===== config.mk =====
export PLATFORM = asap7
export DESIGN_NAME = io_bus_bridge_multi
export DESIGN_NICKNAME = d
export VERILOG_FILES = /design/src/rtl/io_bus_bridge_multi.sv
export SDC_FILE = /design/constraint.sdc
export NUM_CORES = 1
export LEC_CHECK = 0
export ABC_AREA = 1
export BUFFER_PORTS_ARGS = -buffer_cell BUFx2_ASAP7_75t_R
export CAP_MARGIN = 20
export CORE_MARGIN = 1
export CORE_UTILIZATION = 55
export CORNER = TC
export DETAILED_ROUTE_END_ITERATION = 16
export PLACE_DENSITY = 0.92
export SLEW_MARGIN = 30
export SYNTH_ARGS = -nofsm -noshare
export SYNTH_HDL_FRONTEND = slang
export SYNTH_SLANG_ARGS = --single-unit

===== constraint.sdc =====
# times in ps, capacitances in fF
create_clock -name sys_clock_clk -period 1100 [get_ports sys_clock_clk]
set_input_delay 55 -clock sys_clock_clk [delete_from_list [all_inputs] [get_ports sys_clock_clk]]
set_output_delay 55 -clock sys_clock_clk [all_outputs]
set_load 1 [all_outputs]

===== src/rtl/io_bus_bridge_multi.sv =====
// Avalon-MM slave bridge that splits 32-bit word accesses into byte transfers on one of
// g_ports 8-bit I/O buses, with per-byte ack timeout and synchronised IRQ aggregation.
module io_bus_bridge_multi #(
  parameter int g_ports      = 2,
  parameter int g_addr_width = 20,
  parameter int g_timeout    = 255,
  localparam int C_SEL = (g_ports > 1) ? $clog2(g_ports) : 1
) (
  input  logic                              sys_clock_clk,
  input  logic                              sys_reset_reset_n,
  input  logic [C_SEL+g_addr_width-3:0]     avs_address,
  input  logic                              avs_read,
  input  logic                              avs_write,
  input  logic [3:0]                        avs_byteenable,
  input  logic [31:0]                       avs_writedata,
  output logic [31:0]                       avs_readdata,
  output logic                              avs_waitrequest,
  output logic [g_ports*g_addr_width-1:0]   io_address,
  output logic [g_ports-1:0]                io_read,
  output logic [g_ports-1:0]                io_write,
  output logic [g_ports*8-1:0]              io_wdata,
  input  logic [g_ports*8-1:0]              io_rdata,
  input  logic [g_ports-1:0]                io_ack,
  input  logic [g_ports-1:0]                io_irq,
  output logic                              irq,
  output logic [g_ports-1:0]                irq_status,
  output logic                              timeout_flag,
  input  logic                              timeout_clr
);
  localparam int WW = g_addr_width - 2;

  typedef enum logic [1:0] {IDLE, ISSUE, WAIT, DONE} state_t;

  state_t             state_reg, state_next;
  logic [C_SEL-1:0]   sel_reg, sel_next, req_sel;
  logic [WW-1:0]      word_reg, word_next, req_word;
  logic [3:0]         pend_reg, pend_next, rem;
  logic [1:0]         lane_reg, lane_next;
  logic [31:0]        wdata_reg, wdata_next;
  logic               wr_reg;
  logic [15:0]        cnt_reg;
  logic [31:0]        rdata_reg;
  logic               flag_reg;
  logic [g_ports-1:0] sync1_reg, sync2_reg;
  logic               irq_reg;
  logic               req, req_ok, ack_sel, timed_out, lane_finish;
  logic [7:0]         rdata_sel;

  function automatic logic [1:0] lowest(input logic [3:0] m);
    if (m[0]) return 2'd0;
    if (m[1]) return 2'd1;
    if (m[2]) return 2'd2;
    return 2'd3;
  endfunction

  assign req_sel  = avs_address[C_SEL+WW-1 -: C_SEL];
  assign req_word = avs_address[WW-1:0];
  assign req      = avs_read | avs_write;
  assign req_ok   = int'(req_sel) < g_ports;

  always_comb begin
    ack_sel   = 1'b0;
    rdata_sel = 8'h00;
    for (int p = 0; p < g_ports; p++) begin
      if (int'(sel_reg) == p) begin
        ack_sel   = io_ack[p];
        rdata_sel = io_rdata[p*8 +: 8];
      end
    end
  end

  // An ack arriving on the last allowed wait cycle still wins over the timeout.
  assign timed_out   = (state_reg == WAIT) && !ack_sel && (cnt_reg == 16'(g_timeout - 1));
  assign lane_finish = (state_reg == WAIT) && (ack_sel || timed_out);
  assign rem         = pend_reg & ~(4'b0001 << lane_reg);

  always_comb begin
    state_next = state_reg;
    pend_next  = pend_reg;
    lane_next  = lane_reg;
    sel_next   = sel_reg;
    word_next  = word_reg;
    wdata_next = wdata_reg;
    case (state_reg)
      IDLE: begin
        if (req) begin
          sel_next   = req_sel;
          word_next  = req_word;
          wdata_next = avs_writedata;
          pend_next  = avs_byteenable;
          lane_next  = lowest(avs_byteenable);
          state_next = (avs_byteenable != 4'h0 && req_ok) ? ISSUE : DONE;
        end
      end
      ISSUE: state_next = WAIT;
      WAIT: begin
        if (lane_finish) begin
          pend_next  = rem;
          lane_next  = lowest(rem);
          state_next = (rem != 4'h0) ? ISSUE : DONE;
        end
      end
      default: state_next = IDLE;
    endcase
  end

  always_ff @(posedge sys_clock_clk or negedge sys_reset_reset_n) begin
    if (!sys_reset_reset_n) begin
      state_reg <= IDLE;
      sel_reg   <= '0;
      word_reg  <= '0;
      pend_reg  <= '0;
      lane_reg  <= '0;
      wdata_reg <= '0;
      wr_reg    <= 1'b0;
      cnt_reg   <= '0;
      rdata_reg <= '0;
      flag_reg  <= 1'b0;
    end else begin
      state_reg <= state_next;
      sel_reg   <= sel_next;
      word_reg  <= word_next;
      pend_reg  <= pend_next;
      lane_reg  <= lane_next;
      wdata_reg <= wdata_next;
      if (state_reg == IDLE && req) begin
        wr_reg <= avs_write;
        // Reads to a non-existent port complete at once with 0xFF on enabled lanes.
        for (int i = 0; i < 4; i++)
          rdata_reg[i*8 +: 8] <= (!avs_write && !req_ok && avs_byteenable[i]) ? 8'hFF : 8'h00;
      end
      if (state_reg == ISSUE)
        cnt_reg <= '0;
      else if (state_reg == WAIT)
        cnt_reg <= cnt_reg + 16'd1;
      if (lane_finish && !wr_reg)
        rdata_reg[{lane_reg, 3'b000} +: 8] <= timed_out ? 8'hFF : rdata_sel;
      if (timed_out)
        flag_reg <= 1'b1;
      else if (timeout_clr)
        flag_reg <= 1'b0;
    end
  end

  for (genvar gi = 0; gi < g_ports; gi++) begin : g_port
    logic [g_addr_width-1:0] addr_hold;
    logic [7:0]              wdata_hold;

    always_ff @(posedge sys_clock_clk or negedge sys_reset_reset_n) begin
      if (!sys_reset_reset_n) begin
        addr_hold  <= '0;
        wdata_hold <= '0;
      end else if (state_next == ISSUE && int'(sel_next) == gi) begin
        addr_hold  <= {word_next, lane_next};
        wdata_hold <= wdata_next[{lane_next, 3'b000} +: 8];
      end
    end

    assign io_address[gi*g_addr_width +: g_addr_width] = addr_hold;
    assign io_wdata[gi*8 +: 8] = wdata_hold;
    assign io_read[gi]  = (state_reg == ISSUE) && !wr_reg && (int'(sel_reg) == gi);
    assign io_write[gi] = (state_reg == ISSUE) &&  wr_reg && (int'(sel_reg) == gi);
  end

  always_ff @(posedge sys_clock_clk or negedge sys_reset_reset_n) begin
    if (!sys_reset_reset_n) begin
      sync1_reg <= '0;
      sync2_reg <= '0;
      irq_reg   <= 1'b0;
    end else begin
      sync1_reg <= io_irq;
      sync2_reg <= sync1_reg;
      irq_reg   <= |sync2_reg;
    end
  end

  assign avs_waitrequest = (state_reg != DONE);
  assign avs_readdata    = rdata_reg;
  assign timeout_flag    = flag_reg;
  assign irq_status      = sync2_reg;
  assign irq             = irq_reg;
endmodule

Word level (Yosys, flattened, before mapping)
Index checks and enable logic that the tools add are counted.
{"block": "word_totals", "output_inout_bits": 97, "regBits": 170, "word_cells": 122, "in_bits": 80}
{"block": "op_classes", "mux": 63, "bitwise": 5, "n_shift": 4, "n_reduce_logical": 24, "add_sub_neg": 2, "n_eq_ne": 7}
{"cell": "32-bit 2-to-1 mux", "n": 4}
{"cell": "18-bit 2-to-1 mux", "n": 2}
{"cell": "2-bit 2-to-1 mux", "n": 18}
{"cell": "32-bit bitwise mux", "n": 1}
{"cell": "16-bit 2-to-1 mux", "n": 2}
{"cell": "8-bit by 7-bit variable shift with 32-bit output, first input constant", "n": 1}
{"cell": "32-bit by 6-bit variable part select with 8-bit output", "n": 1}
{"cell": "8-bit by 7-bit variable part select with 32-bit output", "n": 1}
{"cell": "1-bit 2-to-1 mux", "n": 29}
{"cell": "16-bit by 1-bit adder with 16-bit output, second input constant", "n": 1}
{"cell": "16-bit by 8-bit equality test with 1-bit output, second input constant", "n": 1}
{"cell": "8-bit 2-to-1 mux", "n": 2}
{"cell": "1-bit logical AND", "n": 13}
{"cell": "4-bit 2-to-1 mux", "n": 2}
{"cell": "4-bit one-hot mux with 2 select lines", "n": 1}
{"cell": "4-bit nonzero test", "n": 2}
{"cell": "5-bit negator with 7-bit output", "n": 1}
{"cell": "2-bit != test, second input constant", "n": 3}
{"cell": "2-bit one-hot mux with 3 select lines", "n": 1}
{"cell": "2-bit nonzero test", "n": 3}
{"cell": "4-bit AND", "n": 1}
{"cell": "2-bit by 1-bit equality test with 1-bit output, second input constant", "n": 2}
{"cell": "4-bit NOT", "n": 1}
{"cell": "2-bit one-hot mux with 2 select lines", "n": 1}
{"cell": "9 further kinds", "n": 11}

Longest topological paths before layout
Gate-level depths: netlist of the first run.
{"block": "depth", "ltp_word": 21, "ltp_mapped": 13, "depth_no_buf": 12}

Least setup slack after synthesis of the first run
OpenSTA, ideal clock, no wires.
{"block": "synth_timing", "path_kind": "register to register", "start": "reg state_reg[1]", "end": "reg g_port[0].wdata_hold[0]", "period_less_slack_ps": 380.3, "n_path_buf": 1, "setup_time_ps": 28.4, "stages_incl_launch_ff": 14, "arrival_ps": 351.9, "t_required_ps": 1071.6, "path_slack_ps": 719.7, "cell_sequence": "DFFASRHQNx1 -> INVx4 -> NAND2x2 -> NOR2x2 -> NAND2x2 -> NOR2x2 -> AOI21x1 -> NAND2x1 -> AOI21x1 -> BUFx6f -> AOI21x1 -> NAND2x1 -> NAND2x1 -> AOI21x1"}
{"block": "synth_between", "elab_chain_len": 9, "word_cells_on_any_way": 18, "classes_between": "eq/ne (3); shift (1); mux (7); bitwise (1); reduce/logical (6)"}
{"item": "start, declared", "line": "34", "rtl": "state_t state_reg, state_next;"}
{"item": "start signal, assigned", "line": "120", "rtl": "state_reg <= state_next;"}
{"item": "parallel branches: the longest is 9 deep, another holds 32-bit by 6-bit variable part select with 8-bit output"}
{"item": "end signal, assigned", "line": "155", "rtl": "wdata_hold <= wdata_next[{lane_next, 3'b000} +: 8];"}
{"item": "end, declared", "line": "147", "rtl": "logic [7:0] wdata_hold;"}
Several ways; the timed one is not identified.
A chain may end at the register's enable or synchronous reset.

Final worst setup path of the first run
{"block": "layout_timing", "start": "reg state_reg[0]", "end": "reg g_port[1].wdata_hold[6]"}
{"block": "layout_between", "elab_chain_len": 9, "word_cells_on_any_way": 17, "classes_between": "eq/ne (3); shift (1); mux (7); reduce/logical (6)"}
{"item": "parallel branches: the longest is 9 deep, another holds 32-bit by 6-bit variable part select with 8-bit output"}
{"item": "end signal, assigned", "line": "155"}
{"item": "end, declared", "line": "147"}
Several ways; the timed one is not identified.

==> flow_metrics.tcl, run 1 <==
set metrics [dict create \
    status "finished clean" \
    p_per_area_nw_per_um2 6070 \
    drtPass1Iterations 6 \
    routed_wirelength_um 2580 \
    p_leak_nw 102 \
    die_h_um 16.8 \
    post-route-period-util_pct 50.7 \
    syn_area_um2 121 \
    cts_tree "built" \
    rows 54 \
    cts_root_buf "BUFx4" \
    final_core_util_pct 71.4 \
    final-seq-area_um2 64.4 \
    start_util_pct 56.1 \
    drc 0 \
    clk_latency_ps 85 \
    start_kind "flop" \
    grt_pass1_vias 8500 \
    synth.largest_area_cell "DFFASRHQNx1" \
    ys_types 30 \
    max-slew-margin-rel_pct 37.4 \
    drtAntennaViolNets 0 \
    largest_reg_flops 40 \
    synth_warnings 1 \
    dp_cells 1262 \
    clkTransAtPathRegs_ps 19 \
    syn2layout_area_growth_pct 27.3 \
    synth_flop_cell "DFFASRHQNx1" \
    n_antenna_cell 0 \
    critPathMaxFanout 20 \
    num_vias 8918 \
    rsz0062_at_grt "false" \
    path_class "reg2reg" \
    cts_sinks 170 \
    post-route-min-period_ps 558 \
    synth_top_area_share_pct 53.4 \
    grt-ovfl-total 0 \
    drv_cap 0 \
    multi_input_area_um2 46.8 \
    required_ps 1162 \
    htree_levels 4 \
    core-area_um2 215 \
    setup_tns_ps 0 \
    peakVddDrop_v 0.00219 \
    setup_viol 0 \
    whs_ps 6.48 \
    cts_buffers 17 \
    cts_buffer_depth 2 \
    cp.arrival_ps 620 \
    place.gp.congestion 0.593 \
    critPathCaptureType "flop" \
    grt_max_degree 104 \
    pin_count 177 \
    stdcell_count 1357 \
    layout-drive-gt1-share_pct 27.1 \
    hold_path.class "in2async" \
    synthTopCellsByCount "DFFASRHQNx1, INVx1, AO21x1" \
    via_per_inst 6.57 \
    fill_cells 997 \
    skew_ps 6.25 \
    syn_inst 839 \
    grt.total_usage_pct 11.2 \
    grt_pass1_wl_um 4130 \
    synth-seq-cells 170 \
    dp_hpwl_um 1870 \
    power_uw 932 \
    nNetsFinal 1316 \
    die_area_um2 282 \
    timing.fmax_mhz 1790 \
    slew_violations 0 \
    portBuffers 176 \
    synth.most_common_cell "DFFASRHQNx1" \
    avgSynthCellArea_um2 0.144 \
    finalHoldViolations 0 \
    wl_per_cell_um 1.90 \
    first_iter_violations 228 \
    die_x_um 16.8 \
    synthTopCellsByArea "DFFASRHQNx1, AO21x1, NOR2x1" \
    async_flop_share_pct 100 \
    yosysSeqAreaShare_pct 53.4 \
    worst_pin_slew_ps 200 \
]
[logic make-up after synthesis]
logic type      count (synthesis)  share of synthesized area [%]
simple gates                  270                           20.0
flops                         170                           53.4
other cells                     1                         0.0363
xor+xnor                        1                          0.133
compound gates                218                           18.7
buf+inv                       179                           7.69
[path summary, 6_finish.rpt]
| check | from | end | slack, ps | cells past startpoint |
|---|---|---|---|---|
| min reg2reg | sync1_reg[0] | irq_status[0] | 47 | 1 |
| max | state_reg[0] | g_port[1].wdata_hold[6] | 542 | 10 |
| max reg2reg | state_reg[0] | g_port[1].wdata_hold[6] | 542 | 10 |
| min | sys_reset_reset_n | avs_readdata[31] | 6 | 2 |
| max in group asynchronous | sys_reset_reset_n | word_reg[13] | 921 | 3 |
| min in group sys_clock_clk | avs_write | wr_reg | 7 | 3 |
[power by group]
group          internal (mW)  leakage [nW]  switching [mW]
combinational          0.194          66.7           0.270
sequential             0.269          27.8          0.0391
clock                 0.0775          7.71          0.0821
total                  0.540           102           0.391
[cells in the final DEF, fill, tap and decap left out, drive strengths merged]
cell type	n
BUF	264
DFFASRHQN	170
TIEHI	170
INV	152
AO21	120
NOR2	97
NAND2	68
AND3	54
AOI21	42
AND2	41
AO22	26
OA21	9
AO221	8
OAI21	7
OR3	5
CKINVDC	4
OAI22	3
AO32	3
NAND3	2
AND4	2
OR4	1
XOR2	1
[critical path, stage by stage, from the launching register on]
cell	delay (ps)
DFFASRHQNx1	88
NAND2x1	30
NOR2x1	19
BUFx6f	22
INVx1	48
OA21x2	68
INVx1	74
NAND2x1	74
BUFx6f	38
INVx1	42
AOI21x1	22
[area by class of cell]
class                   count  share of cell area [%]
clock buffers              18                    2.33
clock inverters            14                    1.65
inverters                 142                    4.10
multi-input cells         489                    30.5
flip-flops and latches    170                    42.0
well taps                 108                    2.05
tie cells                 170                    4.84
repair buffers            246                    12.6
[stage by stage]
| step | setup slack [ps] | area (µm²) |
|---|---|---|
| 6_report | 542 | 154 |
| 5_1_grt | 522 | 154 |
| 4_1_cts | 368 | 152 |
| 3_5_place_dp | 377 | 142 |
| 3_3_place_gp | 391 | 141 |
| 2_1_floorplan | 720 | 128 |
[what timing repair did]
action,in CTS,in global routing
gates resized for setup,0,0
endpoints found under the hold margin,56,2
setup buffers,0,0
hold buffers,57,2
[metal layers]
metal	track usage (%)	part of all wire [%]	wire, µm	up-vias
M1	-	-	-	3308
M2	24.3	31	810	4780
M3	24.0	52	1350	694
M4	2.82	12	305	136
M5	3.56	4.4	114	0
M6	0	0	0	0
M7	0	0	0	-
(Power assumes the default switching activity.)
==> inputs of run 2 (changes only) <==
clock period = 535 ps   (was 1100 ps; I/O delays follow)
==> run 2 against run 1 <==
Against the previous run:
- clock skew is 0.63 ps higher
- final cell count grew 8.1%
- sequential share of layout area is 2.1 points lower
- critical path depth up 2
- sequential cell count did not move
- critical endpoint is now g_port[0].wdata_hold[4]
- via count up 10%
- non-clock buffer count rose by 110
- utilization increased by 3.8 points
==> flow_metrics.tcl, run 2 (same netlist as run 1, synthesis figures left out) <==
set metrics [dict create \
    setup_tns_ps 0 \
    post-route-min-period_ps 491 \
    status "finished clean" \
    grt.total_usage_pct 12.9 \
    min_from "avs_byteenable[3]" \
    clkTransAtPathRegs_ps 18 \
    worst_slack_ps 44.5 \
    routed_wirelength_um 3000 \
    wl_per_cell_um 2.04 \
    final_common_cell "BUFx2" \
    start_util_pct 56.1 \
    start_kind "flop" \
    n_antenna_cell 0 \
    grt-ovfl-total 0 \
    drtAntennaViolNets 0 \
    post-route-period-util_pct 91.7 \
    grt_pass1_wl_um 4690 \
    critPathMaxFanout 17 \
    critical_path.slowest_cell "DFFASRHQNx1" \
    reg2reg_slack_ps 44 \
    rows 54 \
    r2r-start "sel_reg" \
    die_h_um 16.8 \
    required_ps 597 \
    timing.fmax_mhz 2040 \
    reg2reg_depth 12 \
    path_class "reg2reg" \
    die_x_um 16.8 \
    syn2layout_area_growth_pct 34.1 \
    num_vias 9827 \
    dp_hpwl_um 1930 \
    cts_buffer_depth 2 \
    slowest_delay_ps 105 \
    timing.rr.end "g_port[0].wdata_hold[4]" \
    portBuffers 176 \
    p_per_area_nw_per_um2 12300 \
    die_area_um2 282 \
    cp_cell_sequence "INVx3, NAND2x1, NAND2x1, NAND2x2, NOR2x2, AOI21x1, OAI21x1, OAI21x1, NAND2x1, NAND2x1, NAND2x1, AOI21x1" \
    hold-path-cell-count 4 \
    largest_reg_flops 40 \
    layout_common_cells "BUFx2, DFFASRHQNx1, TIEHIx1" \
    worst_pin_slew_ps 197 \
    clk_latency_ps 86 \
    slew_violations 0 \
    hold_path.class "in2reg" \
    power_mw 1.99 \
    peakVddDrop_v 0.00490 \
    cts_buffers 17 \
    rsz0062_at_grt "false" \
    drtPass1Iterations 5 \
    whs_endpoint "pend_reg[3]" \
    cts_sinks 170 \
    drv_cap 0 \
    cts_resized 0 \
    finalHoldViolations 0 \
    critPathCaptureType "flop" \
    grt_pass1_vias 9316 \
    via_per_inst 6.70 \
    setup_viol 0 \
    core-area_um2 215 \
    dpl_worst_slack_ps 57.6 \
    skew_ps 6.88 \
    pin_count 177 \
    nNetsFinal 1426 \
    htree_levels 4 \
    drc 0 \
    cp.arrival_ps 553 \
    p_leak_nw 107 \
    final_core_util_pct 75.2 \
    layout-drive-gt1-share_pct 33.0 \
    max-slew-margin-rel_pct 38.4 \
    grt_max_degree 103 \
    crit_top_cell "NAND2x1" \
    place.gp.congestion 0.576 \
    cts_tree "built" \
    first_iter_violations 197 \
    cts_root_buf "BUFx4" \
]
==> run 2: changes by cell type in the layout (fill, tap and decap cells not counted) <==
| cell | previous run | this run |
|---|---|---|
| CKINVDCx6p67 | 1 | 5 |
| INVx5 | 2 | 1 |
| BUFx24 | 2 | 0 |
| CKINVDCx10 | 2 | 3 |
| BUFx3 | 1 | 8 |
| INVx8 | 3 | 0 |
| INVx11 | 0 | 1 |
| BUFx2 | 234 | 345 |
| BUFx10 | 17 | 16 |
| INVx3 | 1 | 2 |
| CKINVDCx8 | 0 | 1 |
| BUFx6f | 8 | 2 |
| INVx6 | 3 | 0 |
==> run 2: final cells by class <==
| class | instances | area [µm²] |
|---|---|---|
| timing repair buffer | 356 | 26.2 |
| fill | 869 | 53.2 |
| sequential | 170 | 64.4 |
| multi-input combinational | 489 | 46.8 |
| tap | 108 | 3.15 |
| clock buffer | 17 | 3.37 |
| clock inverter | 15 | 3.98 |
| tie | 170 | 7.44 |
| inverter | 142 | 6.30 |
==> run 2: report_power, final <==
group          switching, mW  internal [mW]  total (mW)  leakage (nW)
clock network          0.180          0.155       0.336          7.74
registers             0.0812          0.554       0.635          27.8
logic                  0.593          0.425        1.02          71.8
total                  0.854           1.13        1.99           107
==> run 2: per-stage QoR <==
step | instance area (µm²) | std cells | hold WS, ps
final | 162 | 1467 | 2.23
after floorplan | 128 | 1008 | 5.59
after detailed placement | 142 | 1265 | 32.3
after global placement | 142 | 1265 | 32.2
after CTS | 161 | 1460 | 0.00783
after global routing | 162 | 1467 | 0.135
==> run 2: critical path: cells and delay by family, from the launching register on <==
kind,cells,cell delay (ps)
flops,1,105
buf+inv,1,37
compound gates,4,154
simple gates,7,163
==> run 2: routing by layer <==
metal	vias up	track usage [%]	wire [µm]	share of wire, %
M7	-	0	0	0
M6	0	0	0	0
M5	0	3.76	130	4.3
M4	147	3.02	395	13
M3	956	29.2	1630	54
M2	5196	26.6	844	28
M1	3528	-	-	-
==> run 2: worst max path at each step <==
stage                      start                       to  slack, ps  cells after the start
floorplan           state_reg[1]  g_port[0].wdata_hold[0]        155                     13
CTS                      sel_reg  g_port[1].wdata_hold[6]         57                     12
detailed placement       sel_reg  g_port[1].wdata_hold[2]         58                     12
global route             sel_reg  g_port[0].wdata_hold[4]         33                     12
finish                   sel_reg  g_port[0].wdata_hold[4]         44                     12
global placement         sel_reg  g_port[1].wdata_hold[2]         75                     12
==> run 2: what timing repair did <==
item / in CTS / in global routing
setup buffers: 0 / 0
hold buffers: 163 / 7
endpoints found under the hold margin: 182 / 26
==> inputs of run 3 (changes only) <==
BUFFER_PORTS_ARGS = not set   (was -buffer_cell BUFx2_ASAP7_75t_R)
CORE_MARGIN = 0.75   (was 1)
DONT_BUFFER_PORTS = 1   (was not set)
PLACE_DENSITY = 0.85   (was 0.92)
clock period = 590 ps   (was 535 ps; I/O delays follow)
==> run 3 against run 2 <==
Against the previous run:
- clock power down 9.5%
- utilization down 4.6 points
- combinational power down 14%
- sequential cell count did not move
- critical endpoint is now g_port[1].wdata_hold[0]
- hold slack worse by 0.56 ps
- maximum frequency shrank 1.4%
==> flow_metrics.tcl, run 3 (same netlist as run 1, synthesis figures left out) <==
set metrics [dict create \
    stdcell_count 1325 \
    clkTransAtPathRegs_ps 18 \
    post_cts.repair.setup_buffers 0 \
    routed_wirelength_um 2700 \
    cts_buffer_depth 2 \
    post-route-period-util_pct 84.3 \
    core-area_um2 216 \
    pin_count 177 \
    setup_viol 0 \
    p_comb_share_pct 49.9 \
    final_common_cell "BUFx2" \
    start_util_pct 55.9 \
    cts_tree "built" \
    postLayoutCellArea_um2 153 \
    grt_max_degree 108 \
    grt_pass1_wl_um 4260 \
    dp_hpwl_um 1670 \
    p_sw_uw 741 \
    layout-drive-gt1-share_pct 25.1 \
    cts_buffers 17 \
    cp.arrival_ps 562 \
    first_iter_violations 196 \
    grt.total_usage_pct 12.5 \
    sw_frac_of_total_pct 42.2 \
    path_class "reg2reg" \
    grt-ovfl-total 0 \
    dp_cells 1086 \
    portBuffers 0 \
    via_per_inst 6.77 \
    rows 54 \
    peakVddDrop_v 0.00401 \
    cts_root_buf "BUFx4" \
    wl_per_cell_um 2.04 \
    p_int_mw 1.01 \
    grt_pass1_vias 8383 \
    finalHoldViolations 0 \
    dr_wl_m3_um 1400 \
    place.gp.congestion 0.598 \
    worst_slack_ps 92.4 \
    cts_sinks 170 \
    syn2layout_area_growth_pct 26.5 \
    setup_tns_ps 0 \
    nNetsFinal 1284 \
    hold_path.class "in2reg" \
    start_kind "flop" \
    num_vias 8968 \
    r2r-start "sel_reg" \
    rsz0062_at_grt "false" \
    required_ps 654 \
    drv_cap 0 \
    drc 0 \
    max-slew-margin-rel_pct 38.2 \
    post-route-min-period_ps 498 \
    holdBufCountCts 198 \
    worst_pin_slew_ps 198 \
    n_antenna_cell 0 \
    final_core_util_pct 70.7 \
    status "finished clean" \
    drtPass1Iterations 4 \
    dpl_worst_slack_ps 107 \
    reg2reg_depth 12 \
    layout_common_cells "BUFx2, DFFASRHQNx1, TIEHIx1" \
    p_leak_nw 98.7 \
    clk_latency_ps 87 \
    timing.fmax_mhz 2010 \
    critPathMaxFanout 17 \
    die_x_um 16.3 \
    power_frac_seq_pct 32.8 \
    reg2reg_slack_ps 92 \
    die_area_um2 266 \
    slew_violations 0 \
    hold-path-cell-count 3 \
    clock_power_share_pct 17.3 \
    p_per_area_nw_per_um2 11500 \
    postPlaceCellArea_um2 129 \
    wl_m4_um 363 \
    critPathCaptureType "flop" \
    drtAntennaViolNets 0 \
    min_from "io_rdata[14]" \
    htree_levels 4 \
    largest_reg_flops 40 \
    whs_endpoint "avs_readdata[30]" \
    skew_ps 7.03 \
    die_h_um 16.3 \
    timing.rr.end "g_port[1].wdata_hold[0]" \
    m2_length_um 816 \
]
run 3: per-stage QoR:
step	hold slack, ps	power, mW
finish	1.68	1.75
global route	0.215	1.81
CTS	0.243	1.72
detailed placement	10.4	1.32
global placement	10.4	1.30
floorplan	8.34	1.25
run 3: how the worst max path moves through the flow:
stage	cells past startpoint	slack [ps]	start	end
6_report	12	92	sel_reg	g_port[1].wdata_hold[0]
5_1_grt	12	74	sel_reg	g_port[1].wdata_hold[0]
4_1_cts	12	103	sel_reg	g_port[1].wdata_hold[0]
3_5_place_dp	12	107	sel_reg	g_port[1].wdata_hold[0]
3_3_place_gp	12	108	sel_reg	g_port[1].wdata_hold[1]
2_1_floorplan	13	210	state_reg[1]	g_port[0].wdata_hold[0]
run 3: layout make-up:
cell class	count	area [µm²]
flip-flops and latches	170	64.4
fillers	944	63.2
multi-input cells	489	46.8
repair buffers	214	17.6
tie cells	170	7.44
inverters	142	6.30
clock buffers	19	3.78
well taps	108	3.15
clock inverters	13	2.99
run 3: worst max-delay path, stage by stage (launching register included):
cell	delay (ps)
DFFASRHQNx1	105
INVx3	36
NAND2x1	25
NAND2x1	26
NAND2x2	23
NOR2x2	22
AOI21x1	32
OAI21x1	17
OAI21x1	92
NAND2x1	32
NAND2x1	26
NAND2x1	17
AOI21x1	14
run 3: power by group through the flow:
stage / Sequential, mW / Combinational (mW) / Clock (mW)
after floorplan: 0.565 / 0.683 / 0
after global placement: 0.579 / 0.723 / 0
after detailed placement: 0.581 / 0.741 / 0
after CTS: 0.573 / 0.845 / 0.306
after global routing: 0.581 / 0.917 / 0.315
final: 0.575 / 0.875 / 0.304
run 3: layer usage:
metal	GRT usage [%]	vias up	part of all wire [%]
M1	-	3244	-
M2	27.3	4754	30
M3	26.8	818	52
M4	3.76	152	13
M5	3.70	0	4.6
M6	0	0	0
M7	0	-	0
